--- src/rtl/gbdt_round_sequencer_if.sv ---
// Control bundle between the job/DMA front end, the class engines and the
// GBDT round sequencer. The sequencer takes the slave side.
interface gbdt_round_sequencer_if #(
  parameter int LANES  = 8,
  parameter int ROUNDS = 4
);
  localparam int RW = (ROUNDS > 1) ? $clog2(ROUNDS) : 1;

  logic                      start;
  logic                      abort;
  logic                      dma_valid;
  logic [LANES*ROUNDS-1:0]   used_classes;
  logic [LANES-1:0]          dones;
  logic                      max_done;
  logic [LANES:0]            enables;
  logic [RW-1:0]             round;
  logic                      done;
  logic                      error;
  logic                      busy;
  logic                      we;
  logic                      oe;
  logic                      cs;

  modport master (
    output start, abort, dma_valid, used_classes, dones, max_done,
    input  enables, round, done, error, busy, we, oe, cs
  );

  modport slave (
    input  start, abort, dma_valid, used_classes, dones, max_done,
    output enables, round, done, error, busy, we, oe, cs
  );
endinterface

--- src/rtl/gbdt_round_sequencer.sv ---
// Round sequencer for the GBDT inference core: counts DMA beats, then runs
// lane-masked class-engine rounds, each followed by a MAX reduction.
module gbdt_round_sequencer #(
  parameter int LANES      = 8,
  parameter int ROUNDS     = 4,
  parameter int CYCLES_NUM = 2304,
  parameter int CONTIGUOUS = 1,
  parameter int TIMEOUT    = 4096
) (
  input  logic                  gbdt_clk,
  input  logic                  gbdt_rst_n,
  gbdt_round_sequencer_if.slave seq
);
  localparam int RW = (ROUNDS > 1) ? $clog2(ROUNDS) : 1;
  localparam int CW = $clog2(CYCLES_NUM + 1);
  localparam int TW = $clog2(TIMEOUT + 1);

  typedef enum logic [2:0] {
    S_IDLE, S_LOAD, S_SETTLE, S_RUN, S_REDUCE, S_FINISH, S_FAIL
  } state_t;

  state_t                       state, state_nx;
  logic [RW-1:0]                r_idx, r_idx_nx, r_inc;
  logic [CW-1:0]                beat_cnt, beat_nx;
  logic [TW-1:0]                wd_cnt, wd_nx;
  logic [ROUNDS-1:0][LANES-1:0] slices;
  logic [LANES-1:0]             cur_slice;
  logic                         run_exit, wd_expire, last_round, next_lead, beat_last;

  assign slices     = seq.used_classes;
  assign cur_slice  = slices[r_idx];
  assign r_inc      = r_idx + 1'b1;
  assign last_round = (r_idx == RW'(ROUNDS - 1));
  assign next_lead  = slices[r_inc][0];
  // Masked-off lanes count as done, so only enabled engines can stall a round.
  assign run_exit   = &(seq.dones | ~cur_slice);
  assign wd_expire  = (wd_cnt >= TW'(TIMEOUT - 1));
  assign beat_last  = seq.dma_valid && (beat_cnt == CW'(CYCLES_NUM - 1));

  always_ff @(posedge gbdt_clk or negedge gbdt_rst_n) begin
    if (!gbdt_rst_n) begin
      state    <= S_IDLE;
      r_idx    <= '0;
      beat_cnt <= '0;
      wd_cnt   <= '0;
    end else begin
      state    <= state_nx;
      r_idx    <= r_idx_nx;
      beat_cnt <= beat_nx;
      wd_cnt   <= wd_nx;
    end
  end

  always_comb begin
    state_nx = state;
    r_idx_nx = r_idx;
    beat_nx  = '0;
    wd_nx    = '0;
    case (state)
      S_IDLE: if (seq.start) begin
        state_nx = S_LOAD;
        r_idx_nx = '0;
      end
      S_LOAD: begin
        if (beat_last)              state_nx = S_SETTLE;
        else if (seq.dma_valid)     beat_nx  = beat_cnt + 1'b1;
        else if (CONTIGUOUS == 0)   beat_nx  = beat_cnt;
      end
      S_SETTLE: state_nx = S_RUN;
      S_RUN: begin
        wd_nx = wd_cnt + 1'b1;
        if (run_exit)       state_nx = S_REDUCE;
        else if (wd_expire) state_nx = S_FAIL;
      end
      S_REDUCE: begin
        wd_nx = wd_cnt + 1'b1;
        if (seq.max_done) begin
          if (!last_round && next_lead) begin
            state_nx = S_SETTLE;
            r_idx_nx = r_inc;
          end else begin
            state_nx = S_FINISH;
          end
        end else if (wd_expire) begin
          state_nx = S_FAIL;
        end
      end
      default: state_nx = S_IDLE;
    endcase
    // Abort overrides everything and must not leave a stale count for the next job.
    if (seq.abort && state != S_IDLE && state != S_FAIL) begin
      state_nx = S_FAIL;
      beat_nx  = '0;
      wd_nx    = '0;
    end
  end

  always_comb begin
    seq.we      = 1'b0;
    seq.oe      = 1'b0;
    seq.cs      = 1'b0;
    seq.done    = 1'b0;
    seq.error   = 1'b0;
    seq.round   = '0;
    seq.enables = '0;
    seq.busy    = (state != S_IDLE);
    case (state)
      S_IDLE: begin
        seq.we = 1'b1;
        seq.cs = 1'b1;
      end
      S_LOAD:   seq.cs = 1'b1;
      S_SETTLE: seq.round = r_idx;
      S_RUN: begin
        seq.cs      = 1'b1;
        seq.oe      = 1'b1;
        seq.round   = r_idx;
        seq.enables = {cur_slice, 1'b0};
      end
      S_REDUCE: begin
        seq.round   = r_idx;
        seq.enables = {{LANES{1'b0}}, 1'b1};
      end
      // A same-cycle abort wins over completion.
      S_FINISH: seq.done  = ~seq.abort;
      S_FAIL:   seq.error = 1'b1;
      default: ;
    endcase
  end
endmodule

--- src/flat_wrapper.sv ---
// flat-port wrapper written by rule: the top's interface ports become plain ports
module gbdt_round_sequencer_flat 
#(
  parameter int LANES      = 8,
  parameter int ROUNDS     = 4,
  parameter int CYCLES_NUM = 2304,
  parameter int CONTIGUOUS = 1,
  parameter int TIMEOUT    = 4096
)
  (gbdt_clk, gbdt_rst_n, seq_start, seq_abort, seq_dma_valid, seq_used_classes, seq_dones, seq_max_done, seq_enables, seq_round, seq_done, seq_error, seq_busy, seq_we, seq_oe, seq_cs);
  gbdt_round_sequencer_if #(.LANES(LANES), .ROUNDS(ROUNDS)) seq_i ();
  input  logic gbdt_clk;
  input  logic gbdt_rst_n;
  input wire logic [$bits(seq_i.start)-1:0] seq_start;
  input wire logic [$bits(seq_i.abort)-1:0] seq_abort;
  input wire logic [$bits(seq_i.dma_valid)-1:0] seq_dma_valid;
  input wire logic [$bits(seq_i.used_classes)-1:0] seq_used_classes;
  input wire logic [$bits(seq_i.dones)-1:0] seq_dones;
  input wire logic [$bits(seq_i.max_done)-1:0] seq_max_done;
  output wire logic [$bits(seq_i.enables)-1:0] seq_enables;
  output wire logic [$bits(seq_i.round)-1:0] seq_round;
  output wire logic [$bits(seq_i.done)-1:0] seq_done;
  output wire logic [$bits(seq_i.error)-1:0] seq_error;
  output wire logic [$bits(seq_i.busy)-1:0] seq_busy;
  output wire logic [$bits(seq_i.we)-1:0] seq_we;
  output wire logic [$bits(seq_i.oe)-1:0] seq_oe;
  output wire logic [$bits(seq_i.cs)-1:0] seq_cs;
  assign seq_i.start = seq_start;
  assign seq_i.abort = seq_abort;
  assign seq_i.dma_valid = seq_dma_valid;
  assign seq_i.used_classes = seq_used_classes;
  assign seq_i.dones = seq_dones;
  assign seq_i.max_done = seq_max_done;
  assign seq_enables = seq_i.enables;
  assign seq_round = seq_i.round;
  assign seq_done = seq_i.done;
  assign seq_error = seq_i.error;
  assign seq_busy = seq_i.busy;
  assign seq_we = seq_i.we;
  assign seq_oe = seq_i.oe;
  assign seq_cs = seq_i.cs;
  gbdt_round_sequencer #(.LANES(LANES), .ROUNDS(ROUNDS), .CYCLES_NUM(CYCLES_NUM), .CONTIGUOUS(CONTIGUOUS), .TIMEOUT(TIMEOUT)) u_core (.gbdt_clk(gbdt_clk), .gbdt_rst_n(gbdt_rst_n), .seq(seq_i));
endmodule
--- config.mk ---
export PLATFORM = asap7
export DESIGN_NAME = gbdt_round_sequencer_flat
export DESIGN_NICKNAME = d
export VERILOG_FILES = /design/src/rtl/gbdt_round_sequencer_if.sv /design/src/rtl/gbdt_round_sequencer.sv /design/src/flat_wrapper.sv
export SDC_FILE = /design/constraint.sdc
export NUM_CORES = 1
export LEC_CHECK = 0
export ABC_AREA = 0
export ABC_CLOCK_PERIOD_IN_PS = 680
export BUFFER_PORTS_ARGS = -buffer_cell BUFx2_ASAP7_75t_R
export CAP_MARGIN = 5
export CORE_ASPECT_RATIO = 1.75
export CORE_MARGIN = 2.5
export CORE_UTILIZATION = 54
export CORNER = WC
export CTS_CLUSTER_DIAMETER = 5
export DETAILED_ROUTE_END_ITERATION = 8
export PLACE_DENSITY = 0.79
export SKIP_CTS_REPAIR_TIMING = 1
export SLEW_MARGIN = 20
export SYNTH_ARGS = -nofsm -noshare
export SYNTH_HDL_FRONTEND = slang
export SYNTH_SLANG_ARGS = --single-unit
--- constraint.sdc ---
# times in ps, capacitances in fF
create_clock -name gbdt_clk -period 680 [get_ports gbdt_clk]
set_input_delay 68 -clock gbdt_clk [delete_from_list [all_inputs] [get_ports gbdt_clk]]
set_output_delay 68 -clock gbdt_clk [all_outputs]
set_load 10 [all_outputs]
### After elaboration in Yosys (flattened, before gate mapping)

Cells that the tools add are included.

| storage, ports and cells | value |
|---|---|
| bits in registers | 30 |
| input bits | 46 |
| output and inout port bits | 17 |

| cells by class | value |
|---|---|
| $add $sub $neg | 3 |
| multiplexer cells | 29 |
| bitwise gates (word level) | 3 |
| reduce and logical (&&, ||, !) cells | 14 |
| eq/ne operators | 14 |
| magnitude comparators | 3 |

Operators with widths:

| cell | number |
|---|---|
| two-way mux 12 bit | 4 |
| binary-select mux 8 bit (select 2 bit) | 2 |
| two-way mux 13 bit | 2 |
| two-way mux 3 bit | 7 |
| case mux 9 bit (2 select lines) | 1 |
| case mux 3 bit (5 select lines) | 1 |
| adder 13 x 1 -> 13 bit, second input constant | 1 |
| >= comparator 13 x 12 -> 1 bit, second input constant | 1 |
| adder 12 x 1 -> 12 bit, second input constant | 1 |
| equality test 12 bit, second input constant | 1 |
| equality test 3 bit, second input constant | 3 |
| two-way mux 2 bit | 4 |
| two-way mux 8 bit | 1 |
| inverter 8 bit | 1 |
| bitwise OR 8 bit | 1 |
| AND reduction 8 bit | 1 |
| equality test 3 x 2 -> 1 bit, second input constant | 2 |
| < comparator 2 x 3 -> 1 bit, second input constant | 2 |
| two-way mux 1 bit | 6 |
| OR reduction 3 bit | 2 |
| logical AND 1 bit | 4 |
| inequality test 2 bit, second input constant | 2 |
| case mux 2 bit (2 select lines) | 1 |
| AND reduction 4 bit | 1 |
| 14 further kinds | 14 |

### Depth between registers and ports, before layout

Gate-level depths: netlist (run 1).

| depth | value |
|---|---|
| depth in word-level cells | 8 |
| depth in mapped cells | 8 |
| mapped depth without buffers | 6 |

### Worst setup path before layout (run 1)

No wires, ideal clock.

| path | value |
|---|---|
| path type | register -> register |
| start | register u_core.beat_cnt[0] |
| end | register u_core.state[0] |
| clock period less this slack | 501.9 ps |
| setup time | 33.9 ps |
| data required time | 646.1 ps |
| stages on the path, launching flop included | 7 |
| arrival time | 468.0 ps |
| setup slack | 178.1 ps |
| path through | DFFASRHQNx1 -> OR4x2 -> OR5x2 -> OA21x2 -> AOI21x1 -> AND5x1 -> AO21x2 |

| between the ends | value |
|---|---|
| word-level cells in the longest chain between the ends | 4 |

RTL lines:

| item | line | RTL |
|---|---|---|
| start, declared | gbdt_round_sequencer.sv:24 | `logic [CW-1:0] beat_cnt, beat_nx;` |
| start signal, assigned | gbdt_round_sequencer.sv:49 | `beat_cnt <= beat_nx;` |
| equality test 12 bit | gbdt_round_sequencer.sv:38 | `assign beat_last = seq.dma_valid && (beat_cnt == CW'(CYCLES_NUM - 1));` |
| logical AND 1 bit | gbdt_round_sequencer.sv:38 |  |
| inequality test 3 x 1 -> 1 bit (no source line) | n/a |  |
| AND reduction 2 bit (no source line) | n/a |  |
| end signal, assigned | gbdt_round_sequencer.sv:47 | `state <= state_nx;` |
| end, declared | gbdt_round_sequencer.sv:22 | `state_t state, state_nx;` |

Every way passes these cells.
A chain may end at the register's enable or synchronous reset.

### Final worst setup path (run 1)

| path | value |
|---|---|
| start | register u_core.r_idx[1] |
| end | output port seq_enables[5] |

| between the ends | value |
|---|---|
| word-level cells in the longest chain between the ends | 3 |

RTL lines:

| item | line | RTL |
|---|---|---|
| start, declared | gbdt_round_sequencer.sv:23 | `logic [RW-1:0] r_idx, r_idx_nx, r_inc;` |
| start signal, assigned | gbdt_round_sequencer.sv:48 | `r_idx <= r_idx_nx;` |
| binary-select mux 8 bit (select 2 bit) | gbdt_round_sequencer.sv:31 | `assign cur_slice = slices[r_idx];` |
| two-way mux 8 bit (implied by the code) | gbdt_round_sequencer.sv:31 |  |
| case mux 9 bit (2 select lines) | gbdt_round_sequencer.sv:107 | `case (state)` |
| end, declared | flat_wrapper.sv:20 | `output wire logic [$bits(seq_i.enables)-1:0] seq_enables;` |

Every way passes these cells. The select of a mux whose other input is x is not followed.

==> results.py, run 1 <==
metrics = {
    "status": {
        "outcome": "finished clean",
    },
    "logic_synthesis": {
        "async_flop_share_pct": 100,
        "ys_warn_count": 1,
        "synth_commonest_cells": "30 x DFFASRHQNx1, 28 x AND3x1, 26 x NAND2x1",
        "synth.area.top_cells": "DFFASRHQNx1 37%, AND3x1 8.0%, NAND2x1 7.4%, AND2x2 6.8%, OR3x1 4.6%",
        "synth_top_area_share_pct": 37.0,
        "synth_seq_area_share_pct": 37.0,
        "yosysMostFrequentCell": "DFFASRHQNx1",
        "syn-cell-area_um2": 30.7,
        "yosysUniqueCellTypes": 34,
        "yosysTopAreaCell": "DFFASRHQNx1",
        "synth_flop_cell": "DFFASRHQNx1",
        "syn_avg_cell_area_um2": 0.127,
        "syn_inst": 241,
        "ys_ff_latch": 30,
    },
    "place": {
        "numPortBuffers": 62,
        "finalWeightedCongestion": 0.549,
        "hpwlAfterDp_um": 579,
        "dpl_worst_slack_ps": 123,
    },
    "min_path": {
        "min_to": "u_core.beat_cnt[8]$_DFF_PN0_",
        "min-delay-start": "seq_dma_valid",
        "hold_depth": 2,
        "hp-class": "in2reg",
    },
    "final_layout": {
        "final_nets": 377,
        "drive_gt1_share_pct": 39.8,
        "synthToLayoutAreaGrowth_pct": 26.3,
        "multi_input_area_um2": 17.4,
        "fill_cells": 320,
        "n_antenna_cell": 0,
        "seq_area_um2": 11.4,
    },
    "pwr": {
        "comb_power_share_pct": 64.6,
        "switching_share_pct": 50.2,
        "pwr-share-seq_pct": 20.2,
        "clock_power_share_pct": 15.2,
        "internal_power_uw": 96.8,
        "power_leakage_uw": 0.393,
        "power_switching_uw": 98.0,
        "pwr_density_cell_nw_per_um2": 5030,
        "ir_drop_mv": 2.79,
    },
    "sta": {
        "fin_worst_skew_ps": 7.55,
        "timing.final.ws_setup_ps": 79.6,
        "max_freq_ghz": 1.67,
        "fin_tns_setup_ps": 0,
        "rsz0062_at_grt": "false",
        "setup_viol": 0,
        "period_share_pct": 88.3,
        "final_max_slew_viol_count": 0,
        "final.min_clock_period_ps": 600,
        "slew_headroom_pct": 38.4,
        "finalHoldViolCount": 0,
        "tightest_slew_ps": 197,
        "holdWs_ps": 17.5,
    },
    "drt": {
        "routedWlPerCell_um": 1.70,
        "wirelength_um": 688,
        "postRouteAntennaNets": 0,
        "drtPass1Iterations": 3,
        "route.vias.total": 2357,
        "first_iter_violations": 35,
        "drc": 0,
        "via_per_inst": 5.83,
    },
    "worst_setup_path": {
        "crit_type": "reg2out",
        "rr_worst_depth": 6,
        "crit_path_max_incr_delay_ps": 172,
        "path_max_fanout": 18,
        "reg2reg_from": "u_core.r_idx[1]$_DFFE_PN0P_",
        "worst_setup_path_end_kind": "output pin",
        "reg2reg_to": "u_core.state[1]$_DFFE_PN0P_",
        "rrSetupSlack_ps": 113,
        "worstPathRequired_ps": 612,
        "critPathArrivalTime_ps": 532,
        "critPathLaunchType": "flip-flop",
        "critical_path.slowest_cell": "DFFASRHQNx1",
        "path_cells": "INVx1, AO21x1, AND2x2, OA21x2, BUFx2",
    },
    "global_routing": {
        "grt_use_total_pct": 5.19,
        "top_usage_layer": "M3",
        "use_m2_pct": 7.60,
        "grt_start_max_net_pins": 31,
        "grt_pass1_vias": 2334,
        "grt_use_m3_pct": 10.8,
        "grt-ovfl-total": 0,
        "grt_pass1_wl_um": 1090,
        "grt_util_m4_pct": 4.69,
    },
    "clocking": {
        "clockBufferDepth": 2,
        "htreeDepth": 2,
        "clk_pin_slew_ps": 48,
        "insertion_delay_ps": 76,
        "numCtsBuffers": 5,
        "ctsRootBufferMaster": "BUFx2",
        "numClockSinks": 30,
        "cts_tree": "built",
    },
    "floorplanning": {
        "die_area_um2": 160,
        "io_pins": 63,
        "die_y_um": 15.0,
        "core_area_um2": 54.6,
        "start_util_pct": 56.2,
        "fp-row-count": 36,
        "die_w_um": 10.7,
    },
    "flow_run": {
        "max_cap_violations": 0,
    },
}
worst max-delay path, delay by kind of cell, from the launching register on:
kind | cells | cell delay, ps
DFF | 1 | 172
buffers and inverters | 2 | 154
AOI/OAI and AO/OA | 2 | 93
and+or+nand+nor | 1 | 32
cell families after synthesis:
family	Yosys count	share of synthesized area, %
compound gates	50	18.5
xor+xnor	5	2.66
simple gates	121	35.6
buf+inv	34	6.08
flops	30	37.0
other cells	1	0.142
power groups by stage:
stage               clock, uW  sequential (uW)  combinational, uW
finish                   29.7             39.4                126
global route             31.0             40.1                131
CTS                      29.8             39.4                126
detailed placement          0             40.2                126
global placement            0             40.1                126
floorplan                   0             35.6                115
final cells by class:
type | instances | area share, %
repair buffers | 64 | 12.0
inverters | 24 | 2.75
clock inverters | 1 | 0.226
well taps | 72 | 5.42
multi-input cells | 176 | 44.9
flip-flops and latches | 30 | 29.3
clock buffers | 7 | 1.92
tie cells | 30 | 3.38
routing by layer:
metal	vias to the layer above	part of all wire (%)	wire length [um]
M7	-	0	0
M6	0	0	0
M5	0	5.4	37
M4	29	17	117
M3	112	50	344
M2	1235	27	187
M1	981	-	-
registers in the layout (all words and copies together) (netlist names):
name             count
u_core.beat_cnt     12
u_core.state         3
u_core.wd_cnt       13
u_core.r_idx         2
through the flow:
| step | util [%] | std cells | instance area [um2] | power (uW) |
|---|---|---|---|---|
| after global routing | 71.0 | 404 | 38.8 | 203 |
| after CTS | 71.0 | 404 | 38.8 | 196 |
| after detailed placement | 69.5 | 396 | 37.9 | 166 |
| after global placement | 69.5 | 396 | 37.9 | 166 |
| after floorplan | - | 270 | 32.0 | 151 |
| final | 71.0 | 404 | 38.8 | 195 |
how the worst max path moves through the flow:
stage                                        to                    startpoint  cells after the start  slack [ps]
floorplan           u_core.state[0]$_DFFE_PN0P_  u_core.beat_cnt[0]$_DFF_PN0_                      6         178
global placement    u_core.state[1]$_DFFE_PN0P_   u_core.r_idx[1]$_DFFE_PN0P_                      6         129
detailed placement  u_core.state[1]$_DFFE_PN0P_   u_core.r_idx[1]$_DFFE_PN0P_                      6         123
CTS                              seq_enables[5]   u_core.r_idx[1]$_DFFE_PN0P_                      5          77
global route                     seq_enables[2]   u_core.r_idx[1]$_DFFE_PN0P_                      5          54
finish                           seq_enables[5]   u_core.r_idx[1]$_DFFE_PN0P_                      5          80
placed cells by master (no fill, tap or decap), types with 3 or more instances in the layout:
cell	netlist	final
AO21x1	12	12
AND3x1	28	28
OR4x1	3	3
BUFx2	7	69
AND5x1	3	3
XOR2x2	4	4
AOI21x1	3	3
TIEHIx1	1	30
NAND2x1	26	26
NOR2x1	7	7
AND2x2	24	24
AO32x1	4	4
OR3x1	16	16
OA211x2	7	7
DFFASRHQNx1	30	30
OAI21x1	6	6
OR2x2	8	8
OA21x2	11	11
INVx1	23	23
Power figures use the tool's default switching activity.
==> run 2, diff against run 1 <==
--- a/config.mk
+++ b/config.mk
@@ -11,11 +11,12 @@
 export CAP_MARGIN = 5
 export CORE_ASPECT_RATIO = 1.75
 export CORE_MARGIN = 2.5
-export CORE_UTILIZATION = 54
+export CORE_UTILIZATION = 50
 export CORNER = WC
 export CTS_CLUSTER_DIAMETER = 5
 export DETAILED_ROUTE_END_ITERATION = 8
-export PLACE_DENSITY = 0.79
+export GPL_ROUTABILITY_DRIVEN = 0
+export PLACE_DENSITY = 0.74
 export SKIP_CTS_REPAIR_TIMING = 1
 export SLEW_MARGIN = 20
 export SYNTH_ARGS = -nofsm -noshare
==> results.py, run 2 (same netlist as run 1, synthesis figures left out) <==
metrics = {
    "global_routing": {
        "grt_start_max_net_pins": 31,
        "grt-ovfl-total": 0,
        "grt_pass1_wl_um": 1110,
        "grt_use_total_pct": 5.07,
        "grt_pass1_vias": 2354,
    },
    "pwr": {
        "pwr_density_cell_nw_per_um2": 5040,
        "comb_power_share_pct": 64.7,
        "clock_power_share_pct": 15.4,
        "switching_share_pct": 49.9,
        "ir_drop_mv": 3.14,
        "power_switching_uw": 97.7,
        "power_leakage_uw": 0.394,
        "internal_power_uw": 97.5,
        "pwr-share-seq_pct": 19.9,
    },
    "worst_setup_path": {
        "path_cells": "BUFx2, AND2x2, AO21x1, AND2x2, OA21x2, BUFx2",
        "critPathTopFamily": "flip-flops",
        "path_buf_inv": 2,
        "critPathArrivalTime_ps": 528,
        "path_max_fanout": 14,
        "worst_setup_path_end_kind": "output pin",
        "critical_path.slowest_cell": "DFFASRHQNx1",
        "critPathLaunchType": "flip-flop",
        "worstPathRequired_ps": 612,
        "crit_path_max_incr_delay_ps": 161,
        "crit_type": "reg2out",
    },
    "final_layout": {
        "post-route-util_pct": 66.7,
        "largest_register_ffs": 13,
        "regMostFlops": "u_core.wd_cnt",
        "final_common_cell": "BUFx2",
        "layout_common_cells": "69 x BUFx2, 30 x DFFASRHQNx1, 30 x TIEHIx1",
        "synthToLayoutAreaGrowth_pct": 26.5,
        "final_nets": 377,
        "n_antenna_cell": 0,
        "top_regs": "u_core.wd_cnt: 13 flops, u_core.beat_cnt: 12 flops, u_core.state: 3 flops",
        "fill_cells": 348,
        "drive_gt1_share_pct": 39.8,
    },
    "clocking": {
        "clockBufferDepth": 2,
        "numCtsBuffers": 5,
        "insertion_delay_ps": 75,
        "htreeDepth": 2,
        "cts_tree": "built",
        "ctsRootBufferMaster": "BUFx2",
        "clk_pin_slew_ps": 47,
        "numClockSinks": 30,
    },
    "floorplanning": {
        "io_pins": 63,
        "die_area_um2": 168,
        "die_w_um": 10.9,
        "core_area_um2": 58.3,
        "start_util_pct": 52.7,
        "die_y_um": 15.4,
        "fp-row-count": 37,
    },
    "sta": {
        "period_share_pct": 87.7,
        "final.min_clock_period_ps": 596,
        "finalHoldViolCount": 0,
        "tightest_slew_ps": 199,
        "max_freq_ghz": 1.68,
        "final_max_slew_viol_count": 0,
        "slew_headroom_pct": 37.9,
        "fin_tns_setup_ps": 0,
        "fin_worst_skew_ps": 7.37,
        "rsz0062_at_grt": "false",
        "setup_viol": 0,
    },
    "drt": {
        "route.vias.total": 2438,
        "first_iter_violations": 27,
        "drc": 0,
        "routedWlPerCell_um": 1.74,
        "via_per_inst": 6.00,
        "wirelength_um": 708,
        "drtPass1Iterations": 4,
        "postRouteAntennaNets": 0,
    },
    "place": {
        "hpwlAfterDp_um": 596,
        "numPortBuffers": 62,
    },
    "status": {
        "outcome": "finished clean",
    },
    "flow_run": {
        "max_cap_violations": 0,
    },
    "min_path": {
        "hp-class": "in2async",
    },
}
run 2: cell count changes in the layout (fill, tap and decap cells not counted):
cell,previous run,this run
BUFx10,1,2
BUFx8,1,0
INVx3,0,1
INVx4,1,0
run 2: worst register-to-register path: cells and delay by family (launching register included):
kind                   cells  stage delay [ps]
AND/OR/NAND/NOR            2              130
buffers and inverters      1              101
flip-flops                 1              161
AO/OA/AOI/OAI              3              164
run 2: final timing paths:
path | to | slack [ps] | from | cells past startpoint
worst max-delay path | seq_enables[4] | 84 | u_core.r_idx[1]$_DFFE_PN0P_ | 6
worst min-delay path | u_core.wd_cnt[5]$_DFF_PN0_ | 18 | gbdt_rst_n | 1
worst max register to register | u_core.state[1]$_DFFE_PN0P_ | 119 | u_core.r_idx[1]$_DFFE_PN0P_ | 6
worst min register to register | u_core.wd_cnt[8]$_DFF_PN0_ | 101 | u_core.wd_cnt[8]$_DFF_PN0_ | 2
max in group asynchronous | u_core.beat_cnt[9]$_DFF_PN0_ | 609 | gbdt_rst_n | 1
min in group gbdt_clk | u_core.beat_cnt[4]$_DFF_PN0_ | 19 | seq_dma_valid | 2
run 2: layout make-up:
type                    instances  area, um2  share of cell area [%]
inverters                      24       1.06                    2.74
repair buffers                 64       4.67                    12.0
clock buffers                   7      0.773                    1.99
well taps                      74       2.16                    5.56
clock inverters                 1     0.0729                   0.188
tie cells                      30       1.31                    3.38
flip-flops and latches         30       11.4                    29.3
multi-input cells             176       17.4                    44.9
run 2: per-stage QoR:
stage / total power (uW) / hold slack, ps / area [um2] / instances / worst slack [ps]
after floorplan: 151 / 39.8 / 32.0 / 270 / 178
after global placement: 166 / 101 / 38.0 / 398 / 138
after detailed placement: 167 / 101 / 38.0 / 398 / 135
after CTS: 196 / 17.7 / 38.8 / 406 / 80.9
after global routing: 203 / 13.9 / 38.8 / 406 / 63.4
final: 196 / 18.4 / 38.8 / 406 / 83.7
run 2: power by group through the flow:
stage | clock, uW | combinational (uW) | sequential (uW)
floorplan | 0 | 115 | 35.6
global placement | 0 | 127 | 39.7
detailed placement | 0 | 127 | 39.5
CTS | 30.4 | 127 | 38.8
global route | 31.7 | 132 | 39.5
finish | 30.1 | 127 | 38.9
run 2: routing by layer:
metal	vias up	wire (um)	GRT usage [%]
M1	981	-	-
M2	1292	196	7.26
M3	136	347	10.6
M4	29	116	4.43
M5	0	47	2.75
M6	0	0	0
M7	-	0	0
==> run 3, diff against run 2 <==
--- a/config.mk
+++ b/config.mk
@@ -9,14 +9,16 @@
 export ABC_CLOCK_PERIOD_IN_PS = 680
 export BUFFER_PORTS_ARGS = -buffer_cell BUFx2_ASAP7_75t_R
 export CAP_MARGIN = 5
+export CELL_PAD_IN_SITES_DETAIL_PLACEMENT = 0
+export CELL_PAD_IN_SITES_GLOBAL_PLACEMENT = 2
 export CORE_ASPECT_RATIO = 1.75
 export CORE_MARGIN = 2.5
-export CORE_UTILIZATION = 50
+export CORE_UTILIZATION = 34
 export CORNER = WC
 export CTS_CLUSTER_DIAMETER = 5
 export DETAILED_ROUTE_END_ITERATION = 8
 export GPL_ROUTABILITY_DRIVEN = 0
-export PLACE_DENSITY = 0.74
+export PLACE_DENSITY = 0.79
 export SKIP_CTS_REPAIR_TIMING = 1
 export SLEW_MARGIN = 20
 export SYNTH_ARGS = -nofsm -noshare
==> results.py, run 3 (same netlist as run 1, synthesis figures left out) <==
metrics = {
    "drt": {
        "routed-wl-m3_um": 378,
        "routedWlPerCell_um": 1.84,
        "drtPass1Iterations": 4,
        "route.vias.total": 2387,
        "first_iter_violations": 61,
        "m2_length_um": 230,
        "wirelength_um": 777,
        "via_per_inst": 5.66,
        "route.m4.wl_um": 120,
        "drc": 0,
        "postRouteAntennaNets": 0,
    },
    "floorplanning": {
        "io_pins": 63,
        "fp-row-count": 45,
        "die_area_um2": 214,
        "die_w_um": 12.2,
        "core_area_um2": 86.6,
        "die_y_um": 17.6,
        "start_util_pct": 35.5,
    },
    "sta": {
        "final_max_slew_viol_count": 0,
        "final.min_clock_period_ps": 593,
        "holdWs_ps": 20.1,
        "fin_tns_setup_ps": 0,
        "rsz0062_at_grt": "false",
        "finalHoldViolCount": 0,
        "max_freq_ghz": 1.69,
        "period_share_pct": 87.2,
        "slew_headroom_pct": 35.3,
        "fin_worst_skew_ps": 5.16,
        "setup_viol": 0,
        "tightest_slew_ps": 207,
    },
    "clocking": {
        "htreeDepth": 2,
        "clockBufferDepth": 2,
        "ctsRootBufferMaster": "BUFx4",
        "clk_pin_slew_ps": 30,
        "numClockSinks": 30,
        "insertion_delay_ps": 78,
        "numCtsBuffers": 5,
        "cts_tree": "built",
    },
    "worst_setup_path": {
        "critPathLaunchType": "flip-flop",
        "worst_setup_path_end_kind": "output pin",
        "critPathArrivalTime_ps": 525,
        "worstPathRequired_ps": 612,
        "path_max_fanout": 26,
        "crit_type": "reg2out",
    },
    "pwr": {
        "power_switching_uw": 97.5,
        "p_total_uw": 200,
        "pwr-share-seq_pct": 18.4,
        "comb_power_share_pct": 64.7,
        "internal_power_uw": 102,
        "clock_power_share_pct": 16.9,
        "pwr_density_cell_nw_per_um2": 5070,
        "switching_share_pct": 48.8,
        "ir_drop_mv": 1.11,
        "power_leakage_uw": 0.396,
    },
    "global_routing": {
        "grt_use_total_pct": 4.41,
        "grt_start_max_net_pins": 31,
        "grt_pass1_vias": 2235,
        "grt_pass1_wl_um": 1190,
        "grt-ovfl-total": 0,
    },
    "place": {
        "hpwlAfterDp_um": 647,
        "numPortBuffers": 62,
        "place_inst": 414,
    },
    "min_path": {
        "hp-class": "in2reg",
    },
    "flow_run": {
        "max_cap_violations": 0,
    },
    "final_layout": {
        "top_regs": "u_core.wd_cnt: 13 flops, u_core.beat_cnt: 12 flops, u_core.state: 3 flops",
        "final_cells": 422,
        "largest_register_ffs": 13,
        "n_antenna_cell": 0,
        "synthToLayoutAreaGrowth_pct": 28.4,
        "drive_gt1_share_pct": 39.8,
        "layout_common_cells": "65 x BUFx2, 30 x DFFASRHQNx1, 30 x TIEHIx1",
        "final_common_cell": "BUFx2",
        "final_nets": 377,
        "post-route-util_pct": 45.5,
        "regMostFlops": "u_core.wd_cnt",
    },
    "status": {
        "outcome": "finished clean",
    },
}
[run 3: cell count changes in the layout (fill, tap and decap cells not counted)]
cell,delta
BUFx10,-1
BUFx2,-4
BUFx4,+5
BUFx8,+1
INVx3,-1
[run 3: cell type report]
class | instances | area, um2
Tap cell | 90 | 2.62
Tie cell | 30 | 1.31
Clock buffer | 8 | 0.962
Fill cell | 473 | 47.2
Timing Repair Buffer | 64 | 4.67
Multi-Input combinational cell | 176 | 17.4
Inverter | 24 | 1.06
Sequential cell | 30 | 11.4
[run 3: path summary, 6_finish.rpt]
path	from	end	slack, ps	depth (start not counted)
max	u_core.r_idx[1]$_DFFE_PN0P_	seq_enables[2]	87	6
min	seq_dma_valid	u_core.beat_cnt[4]$_DFF_PN0_	20	2
max reg2reg	u_core.r_idx[1]$_DFFE_PN0P_	u_core.state[1]$_DFFE_PN0P_	124	7
min reg2reg	u_core.wd_cnt[8]$_DFF_PN0_	u_core.wd_cnt[8]$_DFF_PN0_	101	2
max in group asynchronous	gbdt_rst_n	u_core.wd_cnt[11]$_DFF_PN0_	608	1
min in group asynchronous	gbdt_rst_n	u_core.wd_cnt[5]$_DFF_PN0_	26	1
[run 3: through the flow]
stage	setup slack, ps	instance area (um2)
floorplan	178	32.0
global placement	127	38.5
detailed placement	121	38.5
CTS	79.1	39.4
global route	60.9	39.4
finish	87.2	39.4
[run 3: critical path: stages, from the launching register on]
cell and delay, ps:
DFFASRHQNx1 83, BUFx2 87, INVx1 91, AO21x1 56, AND2x2 32, OA21x2 36
BUFx2 54
[run 3: power by group through the flow]
stage	clock [uW]	sequential, uW	combinational, uW
6_report	33.7	36.7	129
5_1_grt	35.8	37.3	136
4_1_cts	34.6	36.9	131
3_5_place_dp	0	37.5	131
3_3_place_gp	0	37.5	130
2_1_floorplan	0	35.6	115
[run 3: layer usage]
| metal | global-route usage (%) | vias to the layer above | part of all wire, % |
|---|---|---|---|
| M1 | - | 980 | - |
| M2 | 6.69 | 1261 | 30 |
| M3 | 8.88 | 114 | 49 |
| M4 | 3.92 | 32 | 15 |
| M5 | 2.30 | 0 | 6.2 |
| M6 | 0 | 0 | 0 |
| M7 | 0 | - | 0 |
